==> src/rtl/input_channel_rc.sv <==
// Router input channel: flit FIFO, head-flit route lookup against the node table,
// and the wormhole/multicast request state machine toward the output mux controllers.
module input_channel_rc #(
  parameter int DATAW   = 32,
  parameter int IDW     = 4,
  parameter int DEPTH   = 4,
  parameter int LOCALID = 4
) (
  input  logic                   clk,
  input  logic                   rst_,
  input  logic                   in_valid,
  input  logic [DATAW+1:0]       in_data,
  output logic                   in_ready,
  output logic [IDW-1:0]         dst_id,
  input  logic [2:0]             tbl_port,
  input  logic [1:0]             tbl_dstatus,
  output logic                   req,
  output logic [2:0]             port,
  output logic [1:0]             multab,
  input  logic [4:0]             grt,
  output logic [DATAW+1:0]       out_data,
  output logic [$clog2(DEPTH):0] count,
  output logic                   err
);
  localparam int AW = $clog2(DEPTH);
  localparam logic [1:0] IDLE   = 2'd0;
  localparam logic [1:0] LOOKUP = 2'd1;
  localparam logic [1:0] ACTIVE = 2'd2;

  logic [DATAW+1:0] mem [DEPTH];
  logic [AW-1:0]    wp, rp;
  logic [1:0]       state;
  logic [4:0]       pend, next_pend;
  logic [1:0]       head_type;
  logic             empty, push, pop, head_first, head_last;

  // dstatus 01 goes only to the local port, 11 goes to both forward and local.
  function automatic logic [4:0] route_mask(input logic [2:0] p, input logic [1:0] st);
    logic [4:0] m_fwd, m_loc;
    m_fwd = 5'b00001 << p;
    m_loc = 5'b00001 << LOCALID;
    case (st)
      2'b01:   return m_loc;
      2'b11:   return m_fwd | m_loc;
      default: return m_fwd;
    endcase
  endfunction

  assign out_data   = mem[rp];
  assign dst_id     = out_data[IDW-1:0];
  assign head_type  = out_data[DATAW+1:DATAW];
  assign head_first = head_type[0];
  assign head_last  = head_type[1];
  assign empty      = (count == '0);
  assign in_ready   = (count != (AW+1)'(DEPTH));
  assign push       = in_valid && in_ready;
  assign req        = (state == ACTIVE) && !empty && (pend != '0);
  assign next_pend  = pend & ~grt;

  always_comb begin
    pop = 1'b0;
    if (state == IDLE && !empty && !head_first) pop = 1'b1;
    if (req && next_pend == '0)                 pop = 1'b1;
  end

  always_ff @(posedge clk) begin
    if (push) mem[wp] <= in_data;
  end

  always_ff @(posedge clk or negedge rst_) begin
    if (!rst_) begin
      wp     <= '0;
      rp     <= '0;
      count  <= '0;
      state  <= IDLE;
      pend   <= '0;
      port   <= '0;
      multab <= '0;
      err    <= 1'b0;
    end else begin
      if (push) wp <= wp + 1'b1;
      if (pop)  rp <= rp + 1'b1;
      case ({push, pop})
        2'b10:   count <= count + 1'b1;
        2'b01:   count <= count - 1'b1;
        default: count <= count;
      endcase

      case (state)
        IDLE: begin
          // stray body/tail outside a packet is dropped and flagged
          if (!empty && head_first) state <= LOOKUP;
          else if (!empty)          err   <= 1'b1;
        end
        LOOKUP: begin
          port   <= (tbl_dstatus == 2'b01) ? 3'(LOCALID) : tbl_port;
          multab <= tbl_dstatus;
          pend   <= route_mask(tbl_port, tbl_dstatus);
          state  <= ACTIVE;
        end
        ACTIVE: begin
          if (req) begin
            if (next_pend == '0) begin
              if (head_last) begin
                state <= IDLE;
                pend  <= '0;
              end else begin
                pend  <= route_mask(port, multab);
              end
            end else begin
              pend <= next_pend;
            end
          end
        end
        default: state <= IDLE;
      endcase
    end
  end
endmodule

==> config.mk <==
export PLATFORM = asap7
export DESIGN_NAME = input_channel_rc
export DESIGN_NICKNAME = d
export VERILOG_FILES = /design/src/rtl/input_channel_rc.sv
export SDC_FILE = /design/constraint.sdc
export NUM_CORES = 1
export LEC_CHECK = 0
export BUFFER_PORTS_ARGS = -buffer_cell BUFx2_ASAP7_75t_R
export CAP_MARGIN = 20
export CORE_UTILIZATION = 54
export CORNER = TC
export CTS_BUF_LIST = BUFx4_ASAP7_75t_R
export DETAILED_ROUTE_END_ITERATION = 8
export GPL_TIMING_DRIVEN = 0
export PLACE_DENSITY = 0.9
export SETUP_SLACK_MARGIN = 5.0
export SLEW_MARGIN = 20
export SYNTH_ARGS = -nofsm -noshare
export SYNTH_HDL_FRONTEND = slang
export SYNTH_SLANG_ARGS = --single-unit
==> constraint.sdc <==
# times in ps, capacitances in fF
create_clock -name clk -period 262 [get_ports clk]
set_input_delay 13.1 -clock clk [delete_from_list [all_inputs] [get_ports clk]]
set_output_delay 13.1 -clock clk [all_outputs]
set_load 1 [all_outputs]
==> results of run 1 <==
## flip-flops by register name, summed over array words and instances, names as in the netlist
signal / flops
mem: 136
port: 3
rp: 2
count: 3
state: 2
multab: 2
wp: 2
pend: 5
err: 1
## power groups by stage
stage	combinational [mW]	clock, mW	sequential, mW
floorplan	1.13	0	1.55
global placement	1.34	0	1.56
detailed placement	1.36	0	1.57
CTS	1.69	0.396	1.55
global route	1.99	0.426	1.63
finish	1.94	0.414	1.62
## worst min-delay path by stage
| stage | slack (ps) | to |
|---|---|---|
| finish | 0.7 | pend[2] |
| global route | 0.02 | pend[2] |
| CTS | 2 | pend[2] |
| detailed placement | 29 | wp[1] |
| global placement | 29 | wp[0] |
| floorplan | -8 | count[0] |
## layout make-up
class	instances	area, sq um
Clock inverter	12	0.948
Buffer	51	8.81
Clock buffer	18	1.84
Multi-Input combinational cell	523	52.9
Timing Repair Buffer	298	28.8
Sequential cell	156	47.2
Inverter	94	4.18
Fill cell	630	42.5
Tap cell	102	2.97
Tie cell	20	0.875
## logic make-up after synthesis
group | after synthesis | share of synthesized area [%]
other | 1 | 0.0419
and+or+nand+nor | 248 | 21.2
xor gates and xnor gates | 6 | 0.935
DFF | 156 | 45.2
AOI/OAI and AO/OA | 269 | 24.3
buffers and inverters | 150 | 8.27
## synthesized netlist by cell type (4+ instances only)
master,instances
AND2x2_ASAP7_75t_R,6
NAND2x1_ASAP7_75t_R,44
NOR2x1_ASAP7_75t_R,174
INVx1_ASAP7_75t_R,92
OA211x2_ASAP7_75t_R,36
BUFx3_ASAP7_75t_R,12
AND3x1_ASAP7_75t_R,5
OAI21x1_ASAP7_75t_R,6
AND5x1_ASAP7_75t_R,4
DFFHQNx1_ASAP7_75t_R,136
XNOR2x2_ASAP7_75t_R,4
BUFx2_ASAP7_75t_R,41
DFFASRHQNx1_ASAP7_75t_R,20
AO21x1_ASAP7_75t_R,213
## worst min-delay path: stages
cell and delay, ps:
BUFx2_ASAP7_75t_R 13, BUFx2_ASAP7_75t_R 17, BUFx2_ASAP7_75t_R 18, OAI21x1_ASAP7_75t_R 8
AO221x1_ASAP7_75t_R 25
## layer usage
metal,global-route usage [%],up-vias,part of all wire (%)
M7,0,-,0
M6,0,0,0
M5,4.97,2,6.0
M4,3.15,186,14
M3,29.4,1046,51
M2,30.1,5082,29
M1,-,3345,-
## stage by stage
step	utilization (%)	setup slack, ps
floorplan	-	-34.8
global placement	61.1	-61.8
detailed placement	61.1	-62.9
CTS	74.5	-59.9
global route	77.8	-84.4
finish	77.8	-81.3
## timing repair
action                                  in CTS  in global routing
endpoints found under the setup margin     187                187
hold buffers                               132                  0
hold endpoints to repair                   169                  0
cloned                                      14                  6
pin swaps                                   40                 13
setup buffers                               36                 18
gates resized for setup                    166                 94
==> parameters.txt, run 1 <==
Parameter                              Value

Run status
  Outcome    finished with violations
  Violated checks    negative setup slack

Synth
  Share of the synthesized area in the top cell type    38.0%
  Largest cells by area after synthesis    DFFHQNx1_ASAP7_75t_R 38%, AO21x1_ASAP7_75t_R 18%, NOR2x1_ASAP7_75t_R 15%
  Post-synthesis average cell area    0.126 sq um
  Total standard cell area after synthesis    104 sq um
  Synth Flop Type    DFFHQNx1_ASAP7_75t_R
  Biggest area consumer among synthesized cells    DFFHQNx1_ASAP7_75t_R
  Seq cells post-synth    156
  Syn. warnings    1
  Fraction of registers with async set/reset    12.8%
  Cell count after synthesis    830
  Part of the Yosys area used for sequential elements    45.2%
  Synth cell types    36

Critical path
  Slowest-stage cell, CP    DFFASRHQNx1_ASAP7_75t_R
  Worst reg2reg path startpoint    rp[0]
  Cells on worst reg2reg path    7
  Critical Path Stages    8
  CP Data Required Time    249 ps
  Worst-path cell chain    BUFx6f, BUFx12f, BUFx12f, BUFx6f, NOR2x1, AO21x1, AO21x1, BUFx3
  R2R Path End    count[1]
  Type of element capturing the critical path    primary output
  Crit path launch    rp[0]
  Nature of the critical path startpoint    register
  Buf+Inv Stages, Crit Path    5
  Register-to-register setup slack    -61 ps
  Classification of the worst setup path    reg2out
  Crit Path Max Fanout    7
  Capture point of the worst path    out_data[28]
  Slowest cell delay on critical path    72 ps
  Cell family contributing the most delay on the critical path    buffers and inverters
  WP data arrival    330 ps

Clock tree
  # clock sinks    156
  Clock-pin slew reported for the worst setup and hold paths after clock tree synthesis    27 ps
  Root buffer cell    BUFx4_ASAP7_75t_R
  Clock latency on the worst-skew pair    79 ps
  CTS tree    built
  Number of levels the H-tree was split into    4
  Number of buffers created by CTS    17
  Maximum clock path buffer count    2

Timing
  Unrepaired setup endpoints after global routing    yes
  Final setup violation count    187
  Top achievable clock speed    2.91 GHz
  Total Neg Setup Slack    -6639 ps
  Least-Margin Pin Slew    96.2 ps
  Fin Hold WS    0.659 ps
  Smallest setup slack after layout    -81.3 ps
  Time the final worst path needs with I/O delays and setup    343 ps
  Final slew viol count    0
  Hold violation count in the final report    0
  Worst clock skew    6.26 ps
  Max-slew headroom    69.9%
  Fin crit share    131%

Detailed routing
  Routed via count    9661
  Total wirelength of the detailed-routed design    3370 um
  First-pass DRT Iterations    4
  Remaining routing DRC violations    0
  Per-cell routed wire length    2.64 um
  M4 Wirelength    478 um
  Mean number of vias per cell    7.58
  Number of nets with antenna violations after routing    0
  M3 routed wirelength    1710 um
  Detailed router's first-iteration violation count    232
  M2 layer wirelength in the final routing    982 um

Power and ir drop
  Pwr dens    26700 nW/um^2
  Net Sw Power    1.40 mW
  Portion of total power attributed to the clock network    10.4%
  Fraction of power consumed by combinational cells    48.8%
  Overall power of the completed layout    3.97 mW
  Cell-internal power    2.57 mW
  Fraction of power spent switching nets    35.4%
  IR drop worst, VDD    0.00758 V
  Sequential share of power    40.7%
  Leakage power    147 nW

Finish
  Commonest cells after routing, fill and taps aside    218 x BUFx2_ASAP7_75t_R, 213 x AO21x1_ASAP7_75t_R, 136 x DFFHQNx1_ASAP7_75t_R
  Layout net count    1208
  Most common library cell in the layout ignoring fill and taps    BUFx2_ASAP7_75t_R
  Number of antenna diodes    0
  Share of final-layout standard cells stronger than drive strength 1    43.5%
  Signed area change from the synthesized netlist to the final layout    42.2%
  Final non-filler cell total    1274
  Final non-filler cell area    149 sq um

Job
  Max capacitance violation total    0

Placement
  Placed Cells    1046
  Global placer's final weighted congestion    0.575
  Port Buffer Count    95
  Total cell area at the placement stage    117 sq um
  Half-perimeter wire length after placement    1490 um

GRT
  Number of global-route vias before repair    8655
  Maximum number of pins on one net before global-route repair    21
  First-pass GRT wire length    4410 um
  Total routing usage reported by global routing    13.9%
  Remaining Overflow, GRT    0

Floorplan
  Die span in y    15.9 um
  DIE WIDTH    15.9 um
  Core region area    191 sq um
  Number of core rows    51
  Num ports    96
  Initial core utilization    54.7%
  Die Footprint    253 sq um

Min path
  Start point of the worst hold path    grt[2]
  Path category of the worst min-delay check    in2reg
  Hold path cells    5
Note: power is estimated with default switching activity, not from simulation.
==> inputs of run 2 (changes only) <==
CORE_UTILIZATION = 53   (was 54)
CTS_BUF_LIST = default   (was BUFx4_ASAP7_75t_R)
PLACE_DENSITY = 0.89   (was 0.9)
==> run 2 against run 1 <==
Flip-flop and latch count did not move. Wire length rose by 0.36%. Non-clock buffer count rose by 3. Register-to-register slack got worse by 8 ps. Utilization rose by 0.27 points. The flow still finishes with violations (negative setup slack). Critical path depth fell by 1. Clock skew fell by 1.3 ps. Total power rose by 5.9%. Sequential share of layout area fell by 0.35 points.
==> parameters.txt, run 2 (synthesized netlist as in run 1, its figures left out) <==
Parameter                              Value

Finish
  Share of final-layout standard cells stronger than drive strength 1    42.5% (-1.0 points)
  Sequential cell area    47.2 sq um (unchanged)
  Number of filler instances in the final layout    594 (-5.7%)
  Number of flip-flops in the largest register    136 (unchanged)
  Number of antenna diodes    0 (unchanged)
  Signed area change from the synthesized netlist to the final layout    43.8%
  Area taken by multi-input logic gates    52.0 sq um (-1.6%)
  Commonest cells after routing, fill and taps aside    224 x BUFx2_ASAP7_75t_R, 213 x AO21x1_ASAP7_75t_R, 136 x DFFHQNx1_ASAP7_75t_R
  Top flop regs    mem (136), pend (5)
  Most common library cell in the layout ignoring fill and taps    BUFx2_ASAP7_75t_R
  Layout net count    1211 (+0.25%)
  Largest register by flop count    mem

Clock tree
  # clock sinks    156 (unchanged)
  Number of levels the H-tree was split into    4 (unchanged)
  Maximum clock path buffer count    2 (unchanged)
  Clock latency on the worst-skew pair    86 ps (+7 ps)
  Clock-pin slew reported for the worst setup and hold paths after clock tree synthesis    16 ps (-11 ps)
  CTS tree    built
  Number of buffers created by CTS    17 (unchanged)
  Root buffer cell    BUFx4_ASAP7_75t_R

Power and ir drop
  Cell-internal power    2.80 mW (+9.2%)
  Fraction of power consumed by combinational cells    45.4% (-3.4 points)
  Pwr dens    28000 nW/um^2 (+4.7%)
  Leakage power    151 nW (+2.2%)
  IR drop worst, VDD    0.00890 V (+17%)
  Net Sw Power    1.40 mW (-0.21%)
  Sequential share of power    38.3% (-2.4 points)
  Portion of total power attributed to the clock network    16.3% (+5.9 points)
  Fraction of power spent switching nets    33.3% (-2.0 points)

Job
  Max capacitance violation total    0 (unchanged)

Timing
  Hold violation count in the final report    0 (unchanged)
  Unrepaired setup endpoints after global routing    yes
  Top achievable clock speed    2.93 GHz (+0.66%)
  Smallest setup slack after layout    -79.0 ps (+2.25 ps)
  Max-slew headroom    70.7% (+0.79 points)
  Fin Hold WS    1.62 ps (+0.959 ps)
  Least-Margin Pin Slew    93.7 ps (-2.51 ps)
  Worst clock skew    5.00 ps (-1.27 ps)
  Time the final worst path needs with I/O delays and setup    341 ps (-2.25 ps)
  Final setup violation count    187 (unchanged)
  Fin crit share    130% (-0.86 points)
  Final slew viol count    0 (unchanged)

Critical path
  Buf+Inv Stages, Crit Path    4 (-1)
  Slowest cell delay on critical path    65 ps (-7 ps)
  Cell family contributing the most delay on the critical path    buffers and inverters
  Capture point of the worst path    out_data[21]
  Crit path launch    rp[0]
  Type of element capturing the critical path    primary output
  Slowest-stage cell, CP    DFFASRHQNx1_ASAP7_75t_R
  Cell seen most often among critical-path stages    BUFx6f_ASAP7_75t_R
  Critical Path Stages    7 (-1)
  Cells on worst reg2reg path    7 (unchanged)
  Register-to-register setup slack    -69 ps (-8 ps)
  CP Data Required Time    249 ps (about the same)
  Worst-path cell chain    BUFx6f, BUFx6f, BUFx12f, NAND2x1, OA211x2, AO21x1, BUFx2
  WP data arrival    328 ps (-2 ps)
  Crit Path Max Fanout    10 (+3)
  R2R Path End    count[1]
  Nature of the critical path startpoint    register
  Worst reg2reg path startpoint    rp[1]
  Classification of the worst setup path    reg2out

Detailed routing
  Mean number of vias per cell    7.49 (-1.2%)
  Detailed router's first-iteration violation count    254 (+9.5%)
  Remaining routing DRC violations    0 (unchanged)
  First-pass DRT Iterations    4 (unchanged)
  Number of nets with antenna violations after routing    0 (unchanged)
  Total wirelength of the detailed-routed design    3380 um (+0.36%)
  Routed via count    9581 (-0.83%)
  Per-cell routed wire length    2.64 um (about the same)

Min path
  Path category of the worst min-delay check    in2async

Placement
  Port Buffer Count    95 (unchanged)
  Pre-CTS WS    -61.8 ps (+1.05 ps)
  Global placer's final weighted congestion    0.572 (-0.59%)
  Half-perimeter wire length after placement    1480 um (-0.46%)

GRT
  Maximum number of pins on one net before global-route repair    21 (unchanged)
  M2 usage    30.1% (-0.097 points)
  Total routing usage reported by global routing    13.7% (-0.18 points)
  M4 GRT Util    3.70% (+0.55 points)
  Global route hottest layer    M2
  Remaining Overflow, GRT    0 (unchanged)
  M3 track demand over resource in global routing    29.5% (+0.14 points)
  First-pass GRT wire length    4550 um (+3.3%)
  Number of global-route vias before repair    8602 (-0.61%)

Floorplan
  DIE WIDTH    16.0 um (+0.82%)
  Initial core utilization    54.3% (-0.42 points)
  Number of core rows    51 (unchanged)
  Num ports    96 (unchanged)
  Core region area    193 sq um (+0.78%)
  Die Footprint    257 sq um (+1.7%)
  Die span in y    16.0 um (+0.82%)

Run status
  Violated checks    negative setup slack
  Outcome    finished with violations
[run 2: cell types whose count changed in the layout (fill, tap and decap cells not counted), moves of 11 or more]
cell | before | now
BUFx6f_ASAP7_75t_R | 25 | 36
NOR2x2_ASAP7_75t_R | 64 | 49
BUFx10_ASAP7_75t_R | 0 | 17
BUFx4_ASAP7_75t_R | 18 | 1
NOR2x1_ASAP7_75t_R | 110 | 125
[run 2: worst reg2reg max path, stage delays in order, from the launching register on]
cell,delay [ps]
DFFASRHQNx1_ASAP7_75t_R,78
INVx4_ASAP7_75t_R,20
BUFx6f_ASAP7_75t_R,21
OA211x2_ASAP7_75t_R,39
OR5x2_ASAP7_75t_R,72
NAND2x2_ASAP7_75t_R,28
AO21x1_ASAP7_75t_R,27
XNOR2x1_ASAP7_75t_R,25
[run 2: power groups by stage]
stage,combinational [mW],sequential [mW],clock (mW)
final,1.91,1.61,0.685
after global routing,1.96,1.62,0.697
after CTS,1.66,1.55,0.671
after detailed placement,1.35,1.57,0
after global placement,1.34,1.56,0
after floorplan,1.13,1.55,0
[run 2: layout make-up]
type / count / area share, %
plain buffers: 52 / 5.97
clock buffers: 25 / 3.26
clock inverters: 7 / 0.378
inverters: 94 / 2.79
multi-input cells: 523 / 34.6
flip-flops and latches: 156 / 31.4
well taps: 102 / 1.98
tie cells: 20 / 0.582
repair buffers: 300 / 19.0
[run 2: worst min-delay path by stage]
| stage | end | cells past startpoint |
|---|---|---|
| after global placement | wp[0] | 1 |
| after CTS | pend[4] | 4 |
| after global routing | mem[0][19] | 5 |
| after floorplan | count[0] | 0 |
| after detailed placement | wp[0] | 1 |
| final | wp[0] | 5 |
[run 2: per-stage QoR]
step	power, mW	cells	setup TNS [ps]	instance area, sq um	util (%)
floorplan	2.68	849	-421	107	-
global placement	2.90	1046	-2716	117	60.7
detailed placement	2.92	1046	-3204	117	60.7
CTS	3.88	1263	-3260	144	74.6
global route	4.28	1279	-6175	150	78.0
finish	4.20	1279	-5654	150	78.0
[run 2: repair_timing]
action | 4_1_cts | 5_1_grt
cloned | 14 | 4
setup endpoints to repair | 187 | 187
pin swaps | 52 | 25
setup buffers | 36 | 18
hold endpoints to repair | 170 | 1
gates resized for setup | 146 | 94
hold buffers | 135 | 1
[run 2: routing by layer]
layer | routed length, um | part of all wire, % | vias to the layer above
M1 | - | - | 3352
M2 | 1020 | 30 | 4991
M3 | 1720 | 51 | 1073
M4 | 482 | 14 | 165
M5 | 157 | 4.6 | 0
M6 | 0 | 0 | 0
M7 | 0 | 0 | -
==> inputs of run 3 (changes only) <==
--- a/config.mk
+++ b/config.mk
@@ -6,4 +6,5 @@
 export NUM_CORES = 1
 export LEC_CHECK = 0
+export ABC_AREA = 1
 export BUFFER_PORTS_ARGS = -buffer_cell BUFx2_ASAP7_75t_R
 export CAP_MARGIN = 20
==> constraint.sdc (replaced) <==
# times in ps, capacitances in fF
create_clock -name clk -period 262 [get_ports clk]
set_input_delay 65.5 -clock clk [delete_from_list [all_inputs] [get_ports clk]]
set_output_delay 65.5 -clock clk [all_outputs]
set_load 1 [all_outputs]
==> run 3 against run 2 <==
The flow still finishes with violations (negative setup slack). Die area is 0.75% higher. Clock skew is 0.30 ps higher. Register-to-register slack hardly changed. Via count is 14% lower. Flip-flop and latch count stayed put. Synthesized cell count is 4.8% lower. Non-clock buffer count is 116 lower. Wire length is 20% lower. Clock power is 10% lower. Count of clock-buffer cells in the layout stayed put. Worst setup slack worse by 29 ps. Utilization is 4.4 points lower.
==> parameters.txt, run 3 <==
Parameter                              Value

Floorplan
  Num ports    96 (unchanged)
  Die span in y    16.1 um (+0.37%)
  Core region area    193 sq um (+0.39%)
  Die Footprint    259 sq um (+0.75%)
  DIE WIDTH    16.1 um (+0.37%)
  Initial core utilization    54.5% (+0.26 points)
  Number of core rows    51 (unchanged)

Synth
  Most common cell in the synthesized netlist    NAND2x1_ASAP7_75t_R
  Fraction of registers with async set/reset    12.8% (unchanged)
  Share of the synthesized area in the top cell type    37.6% (-0.33 points)
  Largest cells by area after synthesis    DFFHQNx1_ASAP7_75t_R 38%, NAND2x1_ASAP7_75t_R 15%, OA21x2_ASAP7_75t_R 13%
  Total standard cell area after synthesis    105 sq um (+0.87%)
  Post-synthesis average cell area    0.133 sq um (+6.0%)
  Synth cell types    27 (-25%)
  Syn. warnings    1 (unchanged)
  Biggest area consumer among synthesized cells    DFFHQNx1_ASAP7_75t_R
  Top post-synthesis cells by count    182 x NAND2x1_ASAP7_75t_R, 140 x AO21x1_ASAP7_75t_R, 136 x DFFHQNx1_ASAP7_75t_R, 136 x OA21x2_ASAP7_75t_R, 35 x BUFx2_ASAP7_75t_R
  Seq cells post-synth    156 (unchanged)
  Synth Flop Type    DFFHQNx1_ASAP7_75t_R
  Cell count after synthesis    790 (-4.8%)
  Part of the Yosys area used for sequential elements    44.8% (-0.39 points)

Detailed routing
  M4 Wirelength    324 um (-33%)
  Total wirelength of the detailed-routed design    2700 um (-20%)
  M2 layer wirelength in the final routing    906 um (-11%)
  Highest layer used for signal routing    M5
  Number of nets with antenna violations after routing    0 (unchanged)
  Routed via count    8203 (-14%)
  Detailed router's first-iteration violation count    164 (-35%)
  Per-cell routed wire length    2.41 um (-9.0%)
  Remaining routing DRC violations    0 (unchanged)
  First-pass DRT Iterations    4 (unchanged)
  Mean number of vias per cell    7.32 (-2.3%)
  M3 routed wirelength    1390 um (-19%)

Finish
  Most common library cell in the layout ignoring fill and taps    AO21x1_ASAP7_75t_R
  Number of flip-flops in the largest register    136 (unchanged)
  Largest register by flop count    mem
  Final non-filler cell total    1121 (-12%)
  Commonest cells after routing, fill and taps aside    140 x AO21x1_ASAP7_75t_R, 136 x OA21x2_ASAP7_75t_R, 136 x DFFHQNx1_ASAP7_75t_R
  Top flop regs    mem (136), pend (5)
  Final non-filler cell area    142 sq um (-5.2%)
  Share of final-layout standard cells stronger than drive strength 1    49.9% (+7.4 points)
  Number of antenna diodes    0 (unchanged)
  Signed area change from the synthesized netlist to the final layout    35.1%
  Layout net count    1055 (-13%)

Placement
  Placed Cells    1006 (-3.8%)
  Port Buffer Count    95 (unchanged)
  Pre-CTS WS    -40.9 ps (+21.0 ps)
  Half-perimeter wire length after placement    1470 um (-0.67%)
  Total cell area at the placement stage    118 sq um (+0.97%)
  Global placer's final weighted congestion    0.571 (-0.19%)

Timing
  Worst clock skew    5.29 ps (+0.295 ps)
  Fin crit share    141% (+11 points)
  Smallest setup slack after layout    -108 ps (-29.4 ps)
  Max-slew headroom    70.6% (-0.12 points)
  Least-Margin Pin Slew    94.1 ps (+0.383 ps)
  Final slew viol count    0 (unchanged)
  Top achievable clock speed    2.70 GHz (-7.9%)
  Unrepaired setup endpoints after global routing    yes
  Fin Hold WS    8.80 ps (+7.18 ps)
  Hold violation count in the final report    0 (unchanged)
  Time the final worst path needs with I/O delays and setup    370 ps (+29.4 ps)
  Final setup violation count    184 (-1.6%)

GRT
  Total routing usage reported by global routing    11.2% (-2.5 points)
  Remaining Overflow, GRT    0 (unchanged)
  Number of global-route vias before repair    7340 (-15%)
  First-pass GRT wire length    3720 um (-18%)
  Maximum number of pins on one net before global-route repair    21 (unchanged)

Critical path
  CP Data Required Time    197 ps (-52 ps)
  Type of element capturing the critical path    primary output
  Classification of the worst setup path    reg2out
  Crit Path Max Fanout    10 (unchanged)
  WP data arrival    305 ps (-23 ps)
  Nature of the critical path startpoint    register

Clock tree
  Number of levels the H-tree was split into    4 (unchanged)
  Clock-pin slew reported for the worst setup and hold paths after clock tree synthesis    16 ps (about the same)
  Number of buffers created by CTS    17 (unchanged)
  # clock sinks    156 (unchanged)
  Root buffer cell    BUFx4_ASAP7_75t_R
  Maximum clock path buffer count    2 (unchanged)
  Clock latency on the worst-skew pair    84 ps (-2 ps)
  CTS tree    built

Run status
  Violated checks    negative setup slack
  Outcome    finished with violations

Job
  Max capacitance violation total    0 (unchanged)

Power and ir drop
  Leakage power    138 nW (-8.4%)
  IR drop worst, VDD    0.00945 V (+6.2%)
  Pwr dens    37100 nW/um^2 (+32%)
  Overall power of the completed layout    5.28 mW (+26%)

Min path
  Path category of the worst min-delay check    in2reg
[run 3: cell types whose count changed in the layout (fill, tap and decap cells not counted), moves of 67 or more]
cell                 previous run  this run
NAND2x2_ASAP7_75t_R             4        73
NOR2x1_ASAP7_75t_R            125        25
NAND2x1_ASAP7_75t_R            43       110
OA21x2_ASAP7_75t_R              2       136
BUFx2_ASAP7_75t_R             224        60
INVx1_ASAP7_75t_R              90        21
AO21x1_ASAP7_75t_R            213       140
[run 3: per-layer routing]
layer | vias to the layer above | track usage, %
M6 | 0 | 0
M2 | 4417 | 25.6
M5 | 0 | 3.16
M7 | - | 0
M4 | 90 | 2.91
M1 | 3027 | -
M3 | 669 | 22.9
[run 3: cells by family (layout without fill, tap and decap cells)]
group / count (synthesis) / after routing / synth area share, %
other: 1 / 20 / 0.0415
AND/OR/NAND/NOR: 239 / 239 / 20.1
AO/OA/AOI/OAI: 298 / 298 / 27.3
flip-flops: 156 / 156 / 44.8
buffers and inverters: 89 / 299 / 6.60
XOR/XNOR: 7 / 7 / 1.07
[run 3: report_power, final]
part           internal, mW  total (mW)  switching [mW]
Combinational          1.76        3.05            1.30
Clock                 0.350       0.616           0.266
Sequential             1.32        1.61           0.290
[run 3: through the flow]
stage	TNS, ps	util, %
after floorplan	-1135	-
after global placement	-4321	61.0
after detailed placement	-4662	61.0
after CTS	-5180	69.5
after global routing	-8267	73.7
final	-6891	73.7
[run 3: what timing repair did]
item                                    4_1_cts  5_1_grt
pin swaps                                    17       26
resized for setup                           146      115
hold buffers                                  1        2
endpoints found under the setup margin      191      182
hold endpoints to repair                     20        2
gates cloned                                 11       11
setup buffers                                42       23
[run 3: final cells by class]
class / count / area [sq um]
tap: 102 / 2.97
fill: 736 / 50.9
sequential: 156 / 47.2
timing repair buffer: 184 / 19.2
inverter: 33 / 1.79
multi-input combinational: 544 / 55.7
clock buffer: 25 / 4.48
buffer: 52 / 9.83
tie: 20 / 0.875
clock inverter: 5 / 0.394
[run 3: worst paths after layout]
check | endpoint | startpoint | slack (ps) | cells past startpoint
setup / recovery | out_data[31] | rp[1] | -108 | 8
hold / removal | mem[0][26] | in_data[26] | 9 | 2
setup reg to reg | rp[1] | rp[1] | -69 | 13
hold reg to reg | err | err | 55 | 1
max in group asynchronous | rp[0] | rst_ | 224 | 2
min in group asynchronous | err | rst_ | 9 | 2
[run 3: worst max-delay path, cell delays in order (launching register included)]
cell and delay [ps]:
DFFASRHQNx1_ASAP7_75t_R 59, BUFx6f_ASAP7_75t_R 25, INVx6_ASAP7_75t_R 11, BUFx12f_ASAP7_75t_R 21, BUFx12f_ASAP7_75t_R 20, AO21x1_ASAP7_75t_R 24, AO21x1_ASAP7_75t_R 25, NAND2x1_ASAP7_75t_R 13
BUFx3_ASAP7_75t_R 19
